This run uses the ASAP7 PDK with modified .lib files. The gates' delay, capacitance and power values were changed, so the results differ from those of the original ASAP7. The other PDK files (.lef, .gds, wire RC) are unchanged.

**src/rtl/sap_mem_pkg.sv**
```systemverilog
// Shared types and defaults for the RAM arbiter slice in front of ram8x256.
package sap_mem_pkg;

    localparam int unsigned RAM_AW = 8;
    localparam int unsigned RAM_DW = 8;

    typedef enum logic [1:0] {
        IDLE  = 2'd0,
        ISSUE = 2'd1,
        RESP  = 2'd2
    } ram_arb_state_t;

    typedef logic requester_id_t;

    localparam requester_id_t REQ_M0 = 1'b0;
    localparam requester_id_t REQ_M1 = 1'b1;

    typedef struct packed {
        logic              we;
        logic [RAM_AW-1:0] addr;
        logic [RAM_DW-1:0] wdata;
    } ram_req_t;

endpackage

```
**src/rtl/rr_arb2.sv**
```systemverilog
// Two-way combinational pick: round-robin on ties when FAIR, else m0 always wins.
module rr_arb2
    import sap_mem_pkg::*;
#(
    parameter bit FAIR = 1'b1
) (
    input  logic [1:0]    valid,
    input  requester_id_t last_grant,
    output logic [1:0]    grant
);

    always_comb begin
        grant = 2'b00;
        case (valid)
            2'b01: grant = 2'b01;
            2'b10: grant = 2'b10;
            2'b11: begin
                if (FAIR && (last_grant == REQ_M0)) grant = 2'b10;
                else                                grant = 2'b01;
            end
            default: grant = 2'b00;
        endcase
    end

endmodule

```
**src/rtl/ram_arb2.sv**
```systemverilog
// Sequences one RAM op at a time (IDLE -> ISSUE -> RESP) for two valid/ready masters.
module ram_arb2
    import sap_mem_pkg::*;
#(
    parameter int unsigned AW   = RAM_AW,
    parameter int unsigned DW   = RAM_DW,
    parameter bit          FAIR = 1'b1
) (
    input  logic          clk,
    input  logic          rst,
    input  logic          m0_req_valid,
    output logic          m0_req_ready,
    input  logic          m0_req_we,
    input  logic [AW-1:0] m0_req_addr,
    input  logic [DW-1:0] m0_req_wdata,
    output logic          m0_rsp_valid,
    output logic [DW-1:0] m0_rsp_rdata,
    input  logic          m1_req_valid,
    output logic          m1_req_ready,
    input  logic          m1_req_we,
    input  logic [AW-1:0] m1_req_addr,
    input  logic [DW-1:0] m1_req_wdata,
    output logic          m1_rsp_valid,
    output logic [DW-1:0] m1_rsp_rdata,
    output logic [AW-1:0] ram_addr,
    output logic [DW-1:0] ram_din,
    output logic          ram_we,
    input  logic [DW-1:0] ram_dout
);

    ram_arb_state_t state;
    requester_id_t  last_grant;
    requester_id_t  owner;
    requester_id_t  pick;
    logic [1:0]     valid;
    logic [1:0]     grant;
    logic           accept;
    logic           op_we;
    logic           in_resp;
    logic [DW-1:0]  rsp_data;
    logic [DW-1:0]  m0_rdata_q;
    logic [DW-1:0]  m1_rdata_q;

    assign valid = {m1_req_valid, m0_req_valid};

    rr_arb2 #(.FAIR(FAIR)) u_pick (
        .valid      (valid),
        .last_grant (last_grant),
        .grant      (grant)
    );

    // Ready is only offered from IDLE and is held low throughout reset.
    assign m0_req_ready = !rst && (state == IDLE) && grant[0];
    assign m1_req_ready = !rst && (state == IDLE) && grant[1];
    assign accept       = m0_req_ready | m1_req_ready;
    assign pick         = requester_id_t'(grant[1]);

    // RAM read data only lands during RESP, so the owner's rdata bypasses its hold register then.
    assign in_resp      = (state == RESP);
    assign rsp_data     = op_we ? '0 : ram_dout;
    assign m0_rsp_rdata = (in_resp && owner == REQ_M0) ? rsp_data : m0_rdata_q;
    assign m1_rsp_rdata = (in_resp && owner == REQ_M1) ? rsp_data : m1_rdata_q;

    always_ff @(posedge clk or posedge rst) begin
        if (rst) begin
            state        <= IDLE;
            ram_we       <= 1'b0;
            ram_addr     <= '0;
            ram_din      <= '0;
            op_we        <= 1'b0;
            owner        <= REQ_M0;
            last_grant   <= REQ_M1;
            m0_rsp_valid <= 1'b0;
            m1_rsp_valid <= 1'b0;
            m0_rdata_q   <= '0;
            m1_rdata_q   <= '0;
        end else begin
            case (state)
                IDLE: begin
                    ram_we <= 1'b0;
                    if (accept) begin
                        owner      <= pick;
                        last_grant <= pick;
                        op_we      <= pick ? m1_req_we    : m0_req_we;
                        ram_we     <= pick ? m1_req_we    : m0_req_we;
                        ram_addr   <= pick ? m1_req_addr  : m0_req_addr;
                        ram_din    <= pick ? m1_req_wdata : m0_req_wdata;
                        state      <= ISSUE;
                    end
                end
                ISSUE: begin
                    ram_we       <= 1'b0;
                    m0_rsp_valid <= (owner == REQ_M0);
                    m1_rsp_valid <= (owner == REQ_M1);
                    state        <= RESP;
                end
                RESP: begin
                    m0_rsp_valid <= 1'b0;
                    m1_rsp_valid <= 1'b0;
                    if (owner == REQ_M0) m0_rdata_q <= rsp_data;
                    else                 m1_rdata_q <= rsp_data;
                    state        <= IDLE;
                end
                default: state <= IDLE;
            endcase
        end
    end

endmodule
```
**config.mk**
```make
export PLATFORM = asap7
export DESIGN_NAME = ram_arb2
export DESIGN_NICKNAME = d
export VERILOG_FILES = /design/src/rtl/sap_mem_pkg.sv /design/src/rtl/rr_arb2.sv /design/src/rtl/ram_arb2.sv
export SDC_FILE = /design/constraint.sdc
export NUM_CORES = 1
export LEC_CHECK = 0
export BUFFER_PORTS_ARGS = -buffer_cell BUFx2_ASAP7_75t_R
export CORE_ASPECT_RATIO = 0.5
export CORE_MARGIN = 2
export CORE_UTILIZATION = 41
export CORNER = TC
export CTS_CLUSTER_DIAMETER = 15
export DETAILED_ROUTE_END_ITERATION = 8
export GPL_TIMING_DRIVEN = 0
export HOLD_SLACK_MARGIN = 5.0
export PLACE_DENSITY = 0.69
export SLEW_MARGIN = 20
export SYNTH_ARGS = -nofsm -noshare
export SYNTH_HDL_FRONTEND = slang
export SYNTH_SLANG_ARGS = --single-unit
export TC_NLDM_LIB_FILES = /design/modified/asap7sc7p5t_AO_RVT_TT_nldm_211120.lib /design/modified/asap7sc7p5t_INVBUF_RVT_TT_nldm_220122.lib /design/modified/asap7sc7p5t_OA_RVT_TT_nldm_211120.lib /design/modified/asap7sc7p5t_SIMPLE_RVT_TT_nldm_211120.lib /design/modified/asap7sc7p5t_SEQ_RVT_TT_nldm_220123.lib
```
**constraint.sdc**
```tcl
# times in ps, capacitances in fF
create_clock -name clk -period 137 [get_ports clk]
set_input_delay 13.7 -clock clk [delete_from_list [all_inputs] [get_ports clk]]
set_output_delay 13.7 -clock clk [all_outputs]
set_load 2 [all_outputs]
```
**asap7_excerpts/config.mk**
```make
# Excerpt of asap7/config.mk
# A value set with ?= is a default, which the design's own settings replace.
export DONT_USE_CELLS          = *x1p*_ASAP7* *xp*_ASAP7*
export DONT_USE_CELLS          += SDF* ICG*
export MIN_ROUTING_LAYER       ?= M2
export MIN_CLK_ROUTING_LAYER   ?= M4
export MAX_ROUTING_LAYER       ?= M7
```
**asap7_excerpts/tech.lef**
```lef
# Excerpt of asap7/lef/asap7_tech_1x_201209.lef
LAYER M1
  TYPE ROUTING ;
  DIRECTION VERTICAL ;
  PITCH 0.036 ;
  WIDTH 0.018 ;
END M1
LAYER M2
  TYPE ROUTING ;
  DIRECTION HORIZONTAL ;
  WIDTH 0.018 ;
  PITCH 0.045 0.036 ;
END M2
LAYER M3
  TYPE ROUTING ;
  DIRECTION VERTICAL ;
  PITCH 0.036 ;
  WIDTH 0.018 ;
END M3
LAYER M4
  TYPE ROUTING ;
  DIRECTION HORIZONTAL ;
  PITCH 0.048 ;
  WIDTH 0.024 ;
END M4
LAYER M5
  TYPE ROUTING ;
  DIRECTION VERTICAL ;
  PITCH 0.048 ;
  WIDTH 0.024 ;
END M5
LAYER M6
  TYPE ROUTING ;
  DIRECTION HORIZONTAL ;
  PITCH 0.064 ;
  WIDTH 0.032 ;
END M6
LAYER M7
  TYPE ROUTING ;
  DIRECTION VERTICAL ;
  PITCH 0.064 ;
  WIDTH 0.032 ;
  TYPE ROUTING ;
  DIRECTION VERTICAL ;
END M7
# Excerpt of asap7/lef/asap7sc7p5t_28_R_1x_220121a.lef
SITE asap7sc7p5t
  CLASS CORE ;
  SIZE 0.054 BY 0.270 ;
END asap7sc7p5t
```
**asap7_excerpts/setRC.tcl**
```tcl
# Excerpt of asap7/setRC.tcl
# Resistance in kohm and capacitance in fF, per um of wire. Final timing uses extracted values instead.
set_layer_rc -layer M2 -resistance 4.62311E-02 -capacitance 1.84542E-01
set_layer_rc -layer M3 -resistance 3.63251E-02 -capacitance 1.53955E-01
set_layer_rc -layer M4 -resistance 2.03083E-02 -capacitance 1.89434E-01
set_layer_rc -layer M5 -resistance 1.93005E-02 -capacitance 1.71593E-01
set_layer_rc -layer M6 -resistance 1.18619E-02 -capacitance 1.76146E-01
set_layer_rc -layer M7 -resistance 1.25311E-02 -capacitance 1.47030E-01
set_wire_rc -signal -resistance 3.23151E-02 -capacitance 1.73323E-01
set_wire_rc -clock -resistance 5.13971E-02 -capacitance 1.44549E-01
```
**asap7_excerpts/modified/cells.lib**
```liberty
/* modified .lib: these are not the original PDK's values */
/* An excerpt, not the whole library; the values are the modified ones that the flow read. It holds,
   for a selection of cell families, the type with the most total area after synthesis of the first
   run. It also covers part of the worst setup path after layout of the first run. Some of that
   path's arcs have their delay table, with only the index points near the path's slews and loads.
   Of an arc's conditions, only those that set its delay on the path are kept. Further tables are
   examples, with their first few index points only. Units and nominal conditions, the same in each
   file, are given once. Everything else is left out. */
/* /design/modified/asap7sc7p5t_AO_RVT_TT_nldm_211120.lib (modified) */
library (asap7sc7p5t_AO_RVT_TT_nldm_211120) {
  delay_model : table_lookup;
  capacitive_load_unit (1,ff);
  leakage_power_unit : "1pW";
  time_unit : "1ps";
  voltage_unit : "1V";
  input_threshold_pct_fall : 50;
  input_threshold_pct_rise : 50;
  nom_voltage : 0.7;
  output_threshold_pct_fall : 50;
  output_threshold_pct_rise : 50;
  slew_lower_threshold_pct_fall : 10;
  slew_lower_threshold_pct_rise : 10;
  slew_upper_threshold_pct_fall : 90;
  slew_upper_threshold_pct_rise : 90;
  lu_table_template (delay_template_7x7_x1) {
    variable_1 : input_net_transition;
    variable_2 : total_output_net_capacitance;
  }
  power_lut_template (power_template_7x7_x1) {
    variable_1 : input_transition_time;
    variable_2 : total_output_net_capacitance;
  }
  cell (AO21x1_ASAP7_75t_R) {
    area : 0.08748;
    leakage_power () {
      value : 61.8798;
    }
    pin (Y) {
      direction : output;
      function : "(A1 * A2) + (B)";
      max_capacitance : 46.08;
      timing () {
        related_pin : "B";
        timing_sense : positive_unate;
        timing_type : combinational;
        when : "(!A1 * A2)";
        cell_rise (delay_template_7x7_x1) {
          index_1 ("10, 20, 40");
          index_2 ("1.44, 2.88, 5.76");
          values ( \
            "10.9771, 14.43, 21.1851", \
            "12.734, 16.1939, 22.9637", \
            "15.2096, 18.7067, 25.5027" \
          );
        }
      }
      internal_power () {
        related_pin : "B";
        when : "(!A1 * !A2)";
        rise_power (power_template_7x7_x1) {
          index_1 ("5, 10, 20");
          index_2 ("0.72, 1.44");
          values ( \
            "0.108147, 0.112485", \
            "0.103696, 0.107789", \
            "0.0993345, 0.102784" \
          );
        }
      }
    }
    pin (A1) {
      direction : input;
      capacitance : 0.539344;
    }
    pin (A2) {
      direction : input;
      capacitance : 0.552919;
    }
    pin (B) {
      direction : input;
      capacitance : 0.553615;
    }
  }
}
/* /design/modified/asap7sc7p5t_INVBUF_RVT_TT_nldm_220122.lib (modified) */
library (asap7sc7p5t_INVBUF_RVT_TT_nldm_211120) {
  lu_table_template (delay_template_7x7_x1) {
    variable_1 : input_net_transition;
    variable_2 : total_output_net_capacitance;
  }
  cell (BUFx3_ASAP7_75t_R) {
    area : 0.08748;
    pin (Y) {
      direction : output;
      function : "A";
      max_capacitance : 92.16;
      timing () {
        related_pin : "A";
        timing_sense : positive_unate;
        timing_type : combinational;
        cell_rise (delay_template_7x7_x1) {
          index_1 ("10, 20, 40");
          index_2 ("1.44, 2.88");
          values ( \
            "8.72508, 9.94658", \
            "10.4036, 11.613", \
            "13.0698, 14.3152" \
          );
        }
      }
    }
    pin (A) {
      direction : input;
      capacitance : 0.679957;
    }
  }
  cell (BUFx6f_ASAP7_75t_R) {
    area : 0.1458;
    leakage_power () {
      value : 450.199;
    }
    pin (Y) {
      direction : output;
      function : "A";
      max_capacitance : 184.32;
    }
    pin (A) {
      direction : input;
      capacitance : 1.2991;
    }
  }
  cell (INVx1_ASAP7_75t_R) {
    area : 0.04374;
    leakage_power () {
      value : 37.8575;
    }
    pin (Y) {
      direction : output;
      function : "!A";
      max_capacitance : 46.08;
    }
    pin (A) {
      direction : input;
      capacitance : 0.613729;
    }
  }
  cell (INVx2_ASAP7_75t_R) {
    area : 0.05832;
    pin (Y) {
      direction : output;
      function : "!A";
      max_capacitance : 92.16;
      timing () {
        related_pin : "A";
        timing_sense : negative_unate;
        timing_type : combinational;
        cell_rise (delay_template_7x7_x1) {
          index_1 ("10, 20");
          index_2 ("2.88, 5.76");
          values ( \
            "8.27868, 12.5362", \
            "10.9662, 15.3776" \
          );
        }
      }
    }
    pin (A) {
      direction : input;
      capacitance : 1.18088;
    }
  }
}
/* /design/modified/asap7sc7p5t_OA_RVT_TT_nldm_211120.lib (modified) */
library (asap7sc7p5t_OA_RVT_TT_nldm_211120) {
  lu_table_template (delay_template_7x7_x1) {
    variable_1 : input_net_transition;
    variable_2 : total_output_net_capacitance;
  }
  power_lut_template (power_template_7x7_x1) {
    variable_1 : input_transition_time;
    variable_2 : total_output_net_capacitance;
  }
  cell (OA211x2_ASAP7_75t_R) {
    area : 0.11664;
    leakage_power () {
      value : 128.341;
    }
    pin (Y) {
      direction : output;
      function : "(A1 * B * C) + (A2 * B * C)";
      max_capacitance : 92.16;
      timing () {
        related_pin : "A1";
        timing_sense : positive_unate;
        timing_type : combinational;
        cell_rise (delay_template_7x7_x1) {
          index_1 ("5, 10");
          index_2 ("1.44, 2.88, 5.76");
          values ( \
            "14.3271, 16.6071, 20.414", \
            "15.0944, 17.3774, 21.1797" \
          );
        }
      }
      internal_power () {
        related_pin : "C";
        when : "(!A1 * A2 * B)";
        rise_power (power_template_7x7_x1) {
          index_1 ("5, 10");
          index_2 ("1.44, 2.88");
          values ( \
            "0.249958, 0.258168", \
            "0.24734, 0.255735" \
          );
        }
      }
    }
    pin (A1) {
      direction : input;
      capacitance : 0.366069;
    }
    pin (A2) {
      direction : input;
      capacitance : 0.387681;
    }
    pin (B) {
      direction : input;
      capacitance : 0.295359;
    }
    pin (C) {
      direction : input;
      capacitance : 0.303341;
    }
  }
}
/* /design/modified/asap7sc7p5t_SIMPLE_RVT_TT_nldm_211120.lib (modified) */
library (asap7sc7p5t_SIMPLE_RVT_TT_nldm_211120) {
  lu_table_template (delay_template_7x7_x1) {
    variable_1 : input_net_transition;
    variable_2 : total_output_net_capacitance;
  }
  cell (AND3x1_ASAP7_75t_R) {
    area : 0.08748;
    leakage_power () {
      value : 110.836;
    }
    pin (Y) {
      direction : output;
      function : "(A * B * C)";
      max_capacitance : 46.08;
    }
    pin (A) {
      direction : input;
      capacitance : 0.548472;
    }
    pin (B) {
      direction : input;
      capacitance : 0.514304;
    }
    pin (C) {
      direction : input;
      capacitance : 0.51363;
    }
  }
  cell (AND3x4_ASAP7_75t_R) {
    area : 0.20412;
    pin (Y) {
      direction : output;
      function : "(A * B * C)";
      max_capacitance : 184.32;
      timing () {
        related_pin : "A";
        timing_sense : positive_unate;
        timing_type : combinational;
        cell_rise (delay_template_7x7_x1) {
          index_1 ("10, 20");
          index_2 ("2.88, 5.76, 11.52");
          values ( \
            "21.7048, 24.9996, 30.6823", \
            "24.0474, 27.4528, 33.1271" \
          );
        }
      }
    }
    pin (A) {
      direction : input;
      capacitance : 0.925267;
    }
    pin (B) {
      direction : input;
      capacitance : 0.886144;
    }
    pin (C) {
      direction : input;
      capacitance : 0.915856;
    }
  }
  cell (NAND2x1_ASAP7_75t_R) {
    area : 0.08748;
    leakage_power () {
      value : 91.2355;
    }
    pin (Y) {
      direction : output;
      function : "(!A) + (!B)";
      max_capacitance : 46.08;
      timing () {
        related_pin : "A";
        timing_sense : negative_unate;
        timing_type : combinational;
        cell_rise (delay_template_7x7_x1) {
          index_1 ("5, 10");
          index_2 ("0.72, 1.44");
          values ( \
            "7.57528, 9.73915", \
            "8.82752, 11.0624" \
          );
        }
      }
    }
    pin (A) {
      direction : input;
      capacitance : 1.01989;
    }
    pin (B) {
      direction : input;
      capacitance : 1.02004;
    }
  }
  cell (NOR2x1_ASAP7_75t_R) {
    area : 0.08748;
    leakage_power () {
      value : 49.2377;
    }
    pin (Y) {
      direction : output;
      function : "(!A * !B)";
      max_capacitance : 46.08;
      timing () {
        related_pin : "A";
        timing_sense : negative_unate;
        timing_type : combinational;
        cell_rise (delay_template_7x7_x1) {
          index_1 ("5, 10, 20");
          index_2 ("0.72, 1.44");
          values ( \
            "5.7926, 7.54369", \
            "6.73104, 8.49596", \
            "8.22103, 10.1849" \
          );
        }
      }
    }
    pin (A) {
      direction : input;
      capacitance : 0.86117;
    }
    pin (B) {
      direction : input;
      capacitance : 0.874775;
    }
  }
  cell (OR3x1_ASAP7_75t_R) {
    area : 0.08748;
    leakage_power () {
      value : 98.7865;
    }
    pin (Y) {
      direction : output;
      function : "(A) + (B) + (C)";
      max_capacitance : 46.08;
      timing () {
        related_pin : "A";
        timing_sense : positive_unate;
        timing_type : combinational;
        cell_rise (delay_template_7x7_x1) {
          index_1 ("5, 10");
          index_2 ("0.72, 1.44");
          values ( \
            "10.2446, 12.601", \
            "11.5349, 13.8869" \
          );
        }
      }
    }
    pin (A) {
      direction : input;
      capacitance : 0.544188;
    }
    pin (B) {
      direction : input;
      capacitance : 0.508817;
    }
    pin (C) {
      direction : input;
      capacitance : 0.50908;
    }
  }
  cell (TIEHIx1_ASAP7_75t_R) {
    area : 0.04374;
    leakage_power () {
      value : 0.78915;
    }
    pin (H) {
      direction : output;
      function : "1";
    }
  }
}
/* /design/modified/asap7sc7p5t_SEQ_RVT_TT_nldm_220123.lib (modified) */
library (asap7sc7p5t_SEQ_RVT_TT_nldm_220123) {
  lu_table_template (delay_template_7x7) {
    variable_1 : input_net_transition;
    variable_2 : total_output_net_capacitance;
  }
  power_lut_template (passive_power_template_7x1) {
    variable_1 : input_transition_time;
  }
  cell (DFFASRHQNx1_ASAP7_75t_R) {
    area : 0.37908;
    leakage_power () {
      value : 176.019;
    }
    pin (QN) {
      direction : output;
      function : "IQN";
      max_capacitance : 46.08;
      timing () {
        related_pin : "CLK";
        timing_sense : non_unate;
        timing_type : rising_edge;
        cell_fall (delay_template_7x7) {
          index_1 ("5, 10, 20");
          index_2 ("1.44, 2.88");
          values ( \
            "33.7171, 38.9853", \
            "34.7176, 39.9883", \
            "36.6658, 41.9376" \
          );
        }
      }
    }
    pin (CLK) {
      direction : input;
      capacitance : 0.499931;
      internal_power () {
        when : "(!D * !RESETN * !SETN * !QN)";
        rise_power (passive_power_template_7x1) {
          index_1 ("5, 10");
          values ( \
            "0.299056, 0.295801" \
          );
        }
      }
    }
    pin (D) {
      direction : input;
      capacitance : 0.606613;
    }
    pin (RESETN) {
      direction : input;
      capacitance : 0.798973;
    }
    pin (SETN) {
      direction : input;
      capacitance : 1.16581;
    }
    ff (IQN,IQNN) {
      clear : "!SETN";
      clocked_on : "CLK";
      next_state : "!D";
      preset : "!RESETN";
    }
  }
}
```
The following results are with the modified .lib, not the original.
# == The excerpt's cells in the synthesized netlist of the first run ==
# synth_cells_by_type
lib_cell,count,area_um2
DFFASRHQNx1,40,15.163
AO21x1,35,3.062
OA211x2,17,1.983
INVx1,44,1.925
BUFx6f,13,1.895
AND3x1,18,1.575
NAND2x1,16,1.400
BUFx3,3,0.262
OR3x1,3,0.262
AND3x4,1,0.204
NOR2x1,2,0.175
TIEHIx1,1,0.044
other types (8),41,4.053
total,234,32.003

# == Slew, load and delay along the final worst setup path of the first run ==
# Extracted parasitics: loads include the wires, and delays are computed at the effective capacitance, not at the whole load.
# layout_path_start
path_type,flip-flop to output port
launch_clk_at_ps,28.2
# layout_path_arcs
lib_cell,arc,edge_in_out,wire_delay_in_ps,input_transition_ps,fanout,load_cap_fF,arc_delay_ps
DFFASRHQNx1,CLK -> QN,rise -> fall,0.0,13.5,2,2.16,37.9
INVx2,A -> Y,fall -> rise,0.2,19.6,4,3.99,12.4
AND3x4,A -> Y,rise -> rise,0.2,16.4,8,5.85,26.2
AND3x1,B -> Y,rise -> rise,0.6,17.7,1,0.69,20.8
AO21x1,B -> Y,rise -> rise,0.1,10.0,2,1.74,11.6
BUFx3,A -> Y,rise -> rise,0.2,11.9,1,2.42,9.7
# layout_path_end
t_arrival_ps,148.5
required_time_ps,123.3
slack_ps,-25.2

The following results are with the modified .lib, not the original.
==> results.md, run 1 <==
* Outcome: complete, but fails checks
* Failing checks: negative setup slack
* Area grow syn2layout at 44.2%
* Critical Path RT at 123 ps
* Via Count at 2674
* Commonest non-fill, non-tap cell in the layout: BUFx2
* Pwr per Cell Area at 37900 mW/mm^2
* CTS sink count at 40
* Leakage at 0.0342 uW
* Total gr overflow at 0
* H-tree levels at 2
* Core area at 73.8 sq um
* DP Wirelength at 627 microns
* Min Tclk post-route at 162 ps
* Arrival time at the worst endpoint at 149 ps
* Post-Syn Area per Cell at 0.137 sq um
* Max_cap viols at 0
* Post-Syn Area at 32.0 sq um
* WL/cell at 1.88 microns
* Fmax at 6.16 GHz
* DR DRC count at 0
* CTS Root Cell: BUFx4
* CTS tree: built
* GRT M4 Usage at 2.12%
* Pre-antenna DRT Iters at 4
* Top Usage Layer GRT: M3
* Max FO, Critical Path at 8
* Initial Util at 43.4%
* Worst setup endpoint: m1_rsp_rdata[5]
* Buffers added on ports at 82
* Final nets at 433
* Hold_sp: m0_req_we
* Tcrit/Tclk final at 118%
* Worst setup EP type: output port
* Worst VDD drop at 13.7 mV
* Num rows at 22
* Slew Limit Fails at 0
* Vias in the first global route at 2548
* Longest Clk Path Bufs at 2
* CTS Buf Count at 5
* Final setup fails at 22
* Final ANT Viol Nets at 0
* Reg2Reg Capture Point: ram_din[3]
* Relative slew slack at 68.2%
* Global-route wire length before repair at 1240 microns
* RSZ-0062 raised after global routing: yes
* M2 Track Usage GR at 11.3%
* Routed Wire Length at 811 microns
* Hold Path Class: input pin to flip-flop
* Final instance area at 46.2 sq um
* Worst setup margin at -25.2 ps
* Mapped Cells at 234
* N_diodes at 0
* Worst-margin pin slew at 102 ps
* Most frequent cells in the layout: BUFx2, BUFx3, INVx1
* Yosys reg bits at 40
* Final Hold Fails at 0
* Die area at 169 sq um
* Reg-to-reg slack, setup at -4 ps
* Largest net degree at the start of global routing at 17
* Tot GR Track Use at 5.88%
* Share of cells above drive strength 1 at 52.2%
* Post-synthesis sequential area ratio at 47.4%
* Post-synth cell types at 20
* YS warnings at 1
* Filler cells at 391
* M3 usage at 12.1%
* Reg2reg path depth at 8
* IO Pins at 83
* Vias per cell at 6.20
* Iter 0 DRT Violations at 30
* Post-DP Area at 41.5 sq um
* CTS clk-pin slew, worst paths at 14 ps
* Worst clock skew at 2.03 ps
* Setup CP Type: flip-flop to output port
* Design Power at 1750 uW
* Reg2reg start: state[1]
* Routability cong. at 0.563
* Die width at 16.5 microns
* Clk Latency, worst-skew pair at 28 ps
* DIE HEIGHT at 10.2 microns
* CP Launch Point: state[1]
* CP Launch Type: flip-flop
## worst min path at each step
stage,to,depth (start not counted)
after global routing,ram_din[5],3
after CTS,ram_we,4
after floorplan,ram_we,2
after detailed placement,ram_we,3
after global placement,ram_we,3
final,op_we,4
## Yosys cell counts
cell	number	share of area, %
OAI22x1	3	1.4
DFFASRHQNx1	40	47
NOR2x1	2	0.55
NAND2x2	1	0.46
BUFx3	3	0.82
AND2x2	5	1.4
OR3x1	3	0.82
BUFx2	11	2.5
TIEHIx1	1	0.14
NAND2x1	16	4.4
AO22x1	1	0.41
OAI21x1	1	0.36
AND3x1	18	4.9
AO21x1	35	9.6
OA21x2	16	5.1
AOI21x1	3	1.1
INVx1	44	6.0
AND3x4	1	0.64
BUFx6f	13	5.9
OA211x2	17	6.2
## area by class of cell
class	count	area, sq um	share of cell area [%]
Sequential cell	40	15.2	32.8
Multi-Input combinational cell	123	13.2	28.7
Timing Repair Buffer	122	10.4	22.6
Inverter	44	1.97	4.26
Tie cell	40	1.75	3.79
Buffer	11	1.28	2.78
Tap cell	44	1.28	2.78
Clock buffer	7	1.04	2.24
## layer usage
layer	routed length, microns	up-vias
M2	278	1407
M1	-	1015
M4	76	72
M5	75	2
M3	380	178
M7	0	-
M6	0	0
## per-stage QoR
stage               hold slack (ps)  cells  TNS [ps]  setup slack, ps  utilization (%)
floorplan                      19.1    273     -26.9            -1.92                -
global placement               28.8    399      -404            -23.3             55.7
detailed placement             28.7    401      -494            -19.9             56.2
CTS                            6.43    422      -518            -26.9             61.4
global route                   5.74    431      -516            -29.3             62.6
finish                         6.78    431      -407            -25.2             62.6
## registers in the layout (all words and copies together) (netlist names)
register,cells
ram_we,1
state,2
m0_rdata_q,8
ram_addr,8
op_we,1
owner,1
m1_rsp_valid,1
m1_rdata_q,8
last_grant,1
ram_din,8
m0_rsp_valid,1
## logic make-up (layout without fill, tap and decap cells)
family	after synthesis	in the layout	synth area share, %
AOI/OAI and AO/OA	76	76	24.1
buffers and inverters	71	184	15.3
DFF	40	40	47.4
other	1	40	0.137
and+or+nand+nor	46	47	13.1
## power by group
group	leakage (uW)	switching, uW	internal [uW]
Combinational	0.0285	327	517
Clock	0.00156	123	187
Sequential	0.00414	76.4	520
## critical path, stage by stage (launching register included)
cell and delay, ps:
DFFASRHQNx1 38, INVx2 12, AND3x4 26, AND3x1 21, AO21x1 12, BUFx3 10
## what timing repair did
action	in CTS	in global routing
endpoints found under the setup margin	51	36
pin swaps	19	14
resized for setup	48	4
hold buffers	2	0
setup buffers	26	9
gates cloned	2	0
endpoints found under the hold margin	3	0
No activity file was read; power rests on OpenSTA's default activity.
==> run 2, diff against run 1 <==
CORE_ASPECT_RATIO = default   (was 0.5)
The following results are with the modified .lib, not the original.
==> run 2 against run 1 <==
The run still ends with negative setup slack unresolved. Worst setup slack worse by 4.1 ps. First-iteration DRC count stayed put. Flip-flop and latch count stayed put. Critical endpoint is now m0_rsp_rdata[7]. Largest cell class unchanged.
==> results.md, run 2 (same netlist as run 1, synthesis figures left out) <==
* Initial Util at 42.3% (-1.0 points)
* DIE HEIGHT at 12.8 microns (+25%)
* Min Tclk post-route at 166 ps (+4.10 ps)
* Pre-antenna DRT Iters at 2 (-2)
* Failing checks: negative setup slack
* CTS clk-pin slew, worst paths at 21 ps (+8 ps)
* Final ANT Viol Nets at 0 (unchanged)
* Vias in the first global route at 2364 (-7.2%)
* Total gr overflow at 0 (unchanged)
* Num rows at 32 (+45%)
* Reg2reg path depth at 8 (unchanged)
* Max FO, Critical Path at 5 (-3)
* Area grow syn2layout at 39.9%
* Core area at 75.6 sq um (+2.5%)
* Hold Path Class: input pin to flip-flop
* Setup TNS at -481 ps (-74.8 ps)
* Largest stage delay, worst path at 40 ps (+2 ps)
* Hold Crit Depth at 3 (-1)
* Top delay family on crit path: simple AND/OR/NAND/NOR gates
* DP Wirelength at 622 microns (-0.73%)
* H-tree levels at 2 (unchanged)
* Post-DP Area at 42.1 sq um (+1.6%)
* Worst clock skew at 2.93 ps (+0.898 ps)
* Die width at 12.8 microns (-22%)
* CP Launch Type: flip-flop
* Final Hold Fails at 0 (unchanged)
* CP Depth at 5 (unchanged)
* CTS Root Cell: BUFx2
* Worst-margin pin slew at 44.6 ps (-57.0 ps)
* Routability cong. at 0.556 (-1.2%)
* Relative slew slack at 86.1% (+18 points)
* Tcrit/Tclk final at 121% (+3.0 points)
* Sw Share at 32.8% (+2.8 points)
* Buffers added on ports at 82 (unchanged)
* CTS Buf Count at 5 (unchanged)
* Worst setup EP type: output port
* Iter 0 DRT Violations at 30 (unchanged)
* Final setup fails at 26 (+18%)
* Share of cells above drive strength 1 at 49.5% (-2.7 points)
* Multi-input logic area at 12.9 sq um (-2.2%)
* DR DRC count at 0 (unchanged)
* Setup CP Type: flip-flop to output port
* Worst VDD drop at 7.44 mV (-46%)
* WHS at 6.62 ps (-0.158 ps)
* Tot GR Track Use at 5.67% (-0.21 points)
* Final instance area at 44.8 sq um (-3.0%)
* IO Pins at 83 (unchanged)
* Flop pwr share at 38.4% (+4.3 points)
* CP max-delay cell: DFFASRHQNx1
* Most frequent cells in the layout: BUFx2, INVx1, DFFASRHQNx1, TIEHIx1, BUFx3
* Commonest non-fill, non-tap cell in the layout: BUFx2
* CP bufs+invs at 2 (unchanged)
* Clk Latency, worst-skew pair at 27 ps (-2 ps)
* Vias per cell at 5.78 (-6.9%)
* Outcome: complete, but fails checks
* Via Count at 2541 (-5.0%)
* Worst setup margin at -29.3 ps (-4.10 ps)
* Slew Limit Fails at 0 (unchanged)
* Die area at 165 sq um (-2.5%)
* Longest Clk Path Bufs at 2 (unchanged)
* Critical Path RT at 123 ps (about the same)
* N_diodes at 0 (unchanged)
* Routed Wire Length at 794 microns (-2.1%)
* Largest net degree at the start of global routing at 14 (-3)
* Pint at 1030 uW (-16%)
* RSZ-0062 raised after global routing: yes
* Pwr per Cell Area at 34200 mW/mm^2 (-9.7%)
* WL/cell at 1.80 microns (-4.1%)
* Combinational power share at 50.3% (+2.1 points)
* Final nets at 422 (-2.5%)
* Arrival time at the worst endpoint at 153 ps (+4 ps)
* Fmax at 6.01 GHz (-2.5%)
* Filler cells at 449 (+15%)
* P_sw at 503 uW (-4.4%)
* Max_cap viols at 0 (unchanged)
* Clock group share of total power at 11.2% (-6.5 points)
* CTS sink count at 40 (unchanged)
* CP cell instances: INVx2 > AND3x2 > AND3x1 > AO21x1 > BUFx3
* Storage cell area at 15.2 sq um (unchanged)
* CTS tree: built
* Global-route wire length before repair at 1200 microns (-3.6%)
* Leakage at 0.0305 uW (-11%)
run 2: changes by cell type in the layout (fill, tap and decap cells not counted), sizes merged:
cell and delta:
BUF -13, INV +2
run 2: timing repair:
item	CTS	global route
pin swaps	8	6
hold buffers	3	1
gates cloned	1	1
setup endpoints to repair	52	36
resized for setup	40	3
hold endpoints to repair	8	1
setup buffers	16	5
run 2: stage by stage:
step	cells	power [uW]	util, %	setup WS [ps]
3_5_place_dp	422	1310	55.7	-17.3
4_1_cts	433	1520	58.3	-28.4
5_1_grt	440	1590	59.2	-35.1
2_1_floorplan	273	1090	-	-1.92
3_3_place_gp	419	1310	55.2	-26.2
6_report	440	1530	59.2	-29.3
run 2: path summary, 6_finish.rpt:
kind                                 start               to  slack [ps]
max                               state[1]  m0_rsp_rdata[7]         -29
min                        m0_req_wdata[1]       ram_din[1]           7
max reg2reg                       state[1]       ram_din[5]          -8
min reg2reg                         ram_we           ram_we          30
max in group asynchronous              rst       ram_din[5]          77
min in group asynchronous              rst     m0_rsp_valid          12
run 2: power groups by stage:
stage	Clock (uW)	Sequential, uW	Combinational (uW)
2_1_floorplan	0	585	506
3_5_place_dp	0	592	721
6_report	172	589	772
5_1_grt	184	596	809
4_1_cts	177	590	748
3_3_place_gp	0	591	716
run 2: tightest hold or removal path: cells and delay by family:
kind / cells / cell delay, ps
AO/OA/AOI/OAI: 2 / 22
buffers and inverters: 1 / 8
run 2: layout make-up:
type	instances	area share, %
inverter	44	4.36
sequential	40	33.9
multi-input combinational	123	28.9
buffer	11	2.87
tie	40	3.91
tap	64	4.17
timing repair buffer	111	20.8
clock buffer	5	0.814
clock inverter	2	0.326
run 2: per-layer routing:
| metal | vias to the layer above | track usage (%) | routed length, microns |
|---|---|---|---|
| M1 | 993 | - | - |
| M2 | 1329 | 11.6 | 284 |
| M3 | 152 | 10.5 | 356 |
| M4 | 67 | 2.10 | 66 |
| M5 | 0 | 3.81 | 85 |
| M6 | 0 | 0 | 0 |
| M7 | - | 0 | 0 |
==> run 3, diff against run 2 <==
ABC_AREA = 1   (was default)
HOLD_SLACK_MARGIN = default   (was 5.0)
The following results are with the modified .lib, not the original.
==> run 3 against run 2 <==
The run still ends with negative setup slack unresolved. Total power increased by 36%. Flip-flop and latch count unchanged. Register-to-register slack better by 14 ps. Critical path depth is 1 higher. Clock power up 22%. Sequential power is 15% higher. Utilization grew 5.1 points. Sequential share of layout area shrank 1.3 points. Count of clock-buffer cells in the layout rose by 2. Worst hold slack got worse by 4.8 ps. Critical path type unchanged. Largest power group unchanged.
==> results.md, run 3 <==
* CTS tree: built
* Longest Clk Path Bufs at 2 (unchanged)
* Worst clock skew at 2.85 ps (-0.0790 ps)
* Critical Path RT at 123 ps (about the same)
* Min Tclk post-route at 151 ps (-14.9 ps)
* Hold Path Class: input pin to flip-flop
* Yosys reg bits at 40 (unchanged)
* Die width at 12.7 microns (-1.1%)
* Area leader, netlist: DFFASRHQNx1
* Final Hold Fails at 0 (unchanged)
* Post-synth cell types at 15 (-25%)
* Main combinational cell family by area after synthesis: compound AO/OA/AOI/OAI gates
* Area share of fa/ha/maj cells after synthesis at 0% (unchanged)
* Die area at 161 sq um (-2.2%)
* Worst VDD drop at 10.6 mV (+42%)
* Core area at 72.3 sq um (-4.3%)
* Via Count at 2540 (-0.039%)
* DIE HEIGHT at 12.7 microns (-1.1%)
* Max_cap viols at 0 (unchanged)
* Largest net degree at the start of global routing at 41 (+27)
* RSZ-0062 raised after global routing: yes
* Mapped Cells at 225 (-3.8%)
* Final ANT Viol Nets at 0 (unchanged)
* Pre-CTS setup slack at -8.83 ps (+8.44 ps)
* Setup TNS at -200 ps (+281 ps)
* CTS Root Cell: BUFx2
* Synth Flop Type: DFFASRHQNx1
* Iter 0 DRT Violations at 48 (+60%)
* Clk Latency, worst-skew pair at 27 ps (about the same)
* Simple-Gate Fraction of Synth Area at 15.2% (+2.1 points)
* N_diodes at 0 (unchanged)
* DR DRC count at 0 (unchanged)
* Final nets at 452 (+7.1%)
* Share of Yosys cell area claimed by the top area cell type at 48.9% (+1.5 points)
* Area grow syn2layout at 50.2%
* Routed Wire Length at 780 microns (-1.8%)
* Post-Syn Area per Cell at 0.138 sq um (+0.73%)
* Final setup fails at 16 (-38%)
* Failing checks: negative setup slack
* Worst setup EP type: output port
* Pwr per Cell Area at 44800 mW/mm^2 (+31%)
* H-tree levels at 2 (unchanged)
* Num rows at 31 (-3.1%)
* CP Launch Type: flip-flop
* Routability cong. at 0.541 (-2.8%)
* Top post-synthesis cells by area: DFFASRHQNx1, OAI21x1, NAND2x1
* Post-synthesis sequential area ratio at 48.9% (+1.5 points)
* Worst setup margin at -14.5 ps (+14.9 ps)
* Tot GR Track Use at 5.95% (+0.28 points)
* IO Pins at 83 (unchanged)
* Most frequent cells in the layout: BUFx2, OAI21x1, BUFx3
* Outcome: complete, but fails checks
* CTS Buf Count at 5 (unchanged)
* Relative slew slack at 57.1% (-29 points)
* Worst-margin pin slew at 137 ps (+92.6 ps)
* DP Wirelength at 585 microns (-5.9%)
* Asr flop ratio synth at 100% (unchanged)
* Tcrit/Tclk final at 111% (-11 points)
* Total gr overflow at 0 (unchanged)
* YS warnings at 1 (unchanged)
* Vias per cell at 5.43 (-6.0%)
* Buffers added on ports at 82 (unchanged)
* Global-route wire length before repair at 1250 microns (+4.3%)
* Commonest non-fill, non-tap cell in the layout: BUFx2
* CTS sink count at 40 (unchanged)
* Vias in the first global route at 2440 (+3.2%)
* WL/cell at 1.67 microns (-7.6%)
* Share of cells above drive strength 1 at 40.6% (-8.8 points)
* Setup CP Type: flip-flop to output port
* Compound-Gate Fraction of Synth Area at 26.2% (+2.1 points)
* Pre-antenna DRT Iters at 4 (+2)
* Slew Limit Fails at 0 (unchanged)
* Leakage at 0.0300 uW (-1.6%)
* Top cell types by occurrence after synthesis: OAI21x1, INVx1, NAND2x1
* Initial Util at 42.9% (+0.52 points)
* Arrival time at the worst endpoint at 138 ps (-15 ps)
* Post-Syn Area at 31.0 sq um (-3.1%)
* Fmax at 6.60 GHz (+9.8%)
* Max FO, Critical Path at 8 (+3)
* Count leader, synth: OAI21x1
* Xor/xnor share of the synthesized area at 0% (unchanged)
* CTS clk-pin slew, worst paths at 19 ps (-2 ps)
==> run 3: routing by layer <==
metal | vias to the layer above | global-route usage (%) | share of wire, % | wire (microns)
M7 | - | 0 | 0 | 0
M6 | 0 | 0 | 0 | 0
M5 | 0 | 2.55 | 5.8 | 45
M4 | 47 | 3.51 | 11 | 84
M3 | 139 | 11.4 | 48 | 374
M2 | 1340 | 11.7 | 35 | 275
M1 | 1014 | - | - | -
==> run 3: path summary, 6_finish.rpt <==
kind / depth (start not counted) / slack [ps] / startpoint / endpoint
hold / removal: 3 / 2 / ram_dout[4] / m1_rdata_q[4]
hold reg to reg: 2 / 35 / m0_rdata_q[3] / m0_rdata_q[3]
setup reg to reg: 8 / 6 / last_grant / ram_din[6]
setup / recovery: 6 / -14 / state[0] / m0_rsp_rdata[6]
max in group asynchronous: 2 / 70 / rst / last_grant
min in group asynchronous: 2 / 24 / rst / ram_din[2]
==> run 3: layout make-up <==
class,instances,area (sq um)
fillers,405,25.8
flip-flops and latches,40,15.2
multi-input cells,128,13.2
repair buffers,135,10.9
inverters,46,2.08
well taps,62,1.81
tie cells,40,1.75
plain buffers,10,1.01
clock buffers,7,0.642
==> run 3: cell families after synthesis <==
family	after synthesis
DFF	40
AOI/OAI and AO/OA	74
buffers and inverters	56
other	1
and+or+nand+nor	54
==> run 3: stage by stage <==
step           power [uW]  instances  utilization [%]  area (sq um)  hold WS [ps]
3_5_place_dp         1640        408             56.0          40.5          25.3
3_3_place_gp         1630        408             56.0          40.5          25.0
4_1_cts              2010        454             62.4          45.1        0.0877
5_1_grt              2170        468             64.4          46.6         0.257
6_report             2080        468             64.4          46.6          1.87
2_1_floorplan        1320        264                -          32.7          16.4
==> run 3: report_power, final <==
part | switching, uW | internal [uW] | leakage (uW)
logic | 567 | 628 | 0.0251
clock network | 113 | 96.6 | 0.000788
registers | 53.2 | 627 | 0.00409
==> run 3: critical path, stage by stage, from the launching register on <==
cell and delay, ps:
DFFASRHQNx1 39, INVx2 12, NOR2x2 9, BUFx6f 10, NAND2x2 18, OAI21x1 9, BUFx3 10
==> run 3: timing repair <==
action	4_1_cts	5_1_grt
pin swaps	3	13
cloned	1	0
endpoints found under the setup margin	18	20
hold buffers	19	2
endpoints found under the hold margin	21	2
resized for setup	28	6
setup buffers	19	13
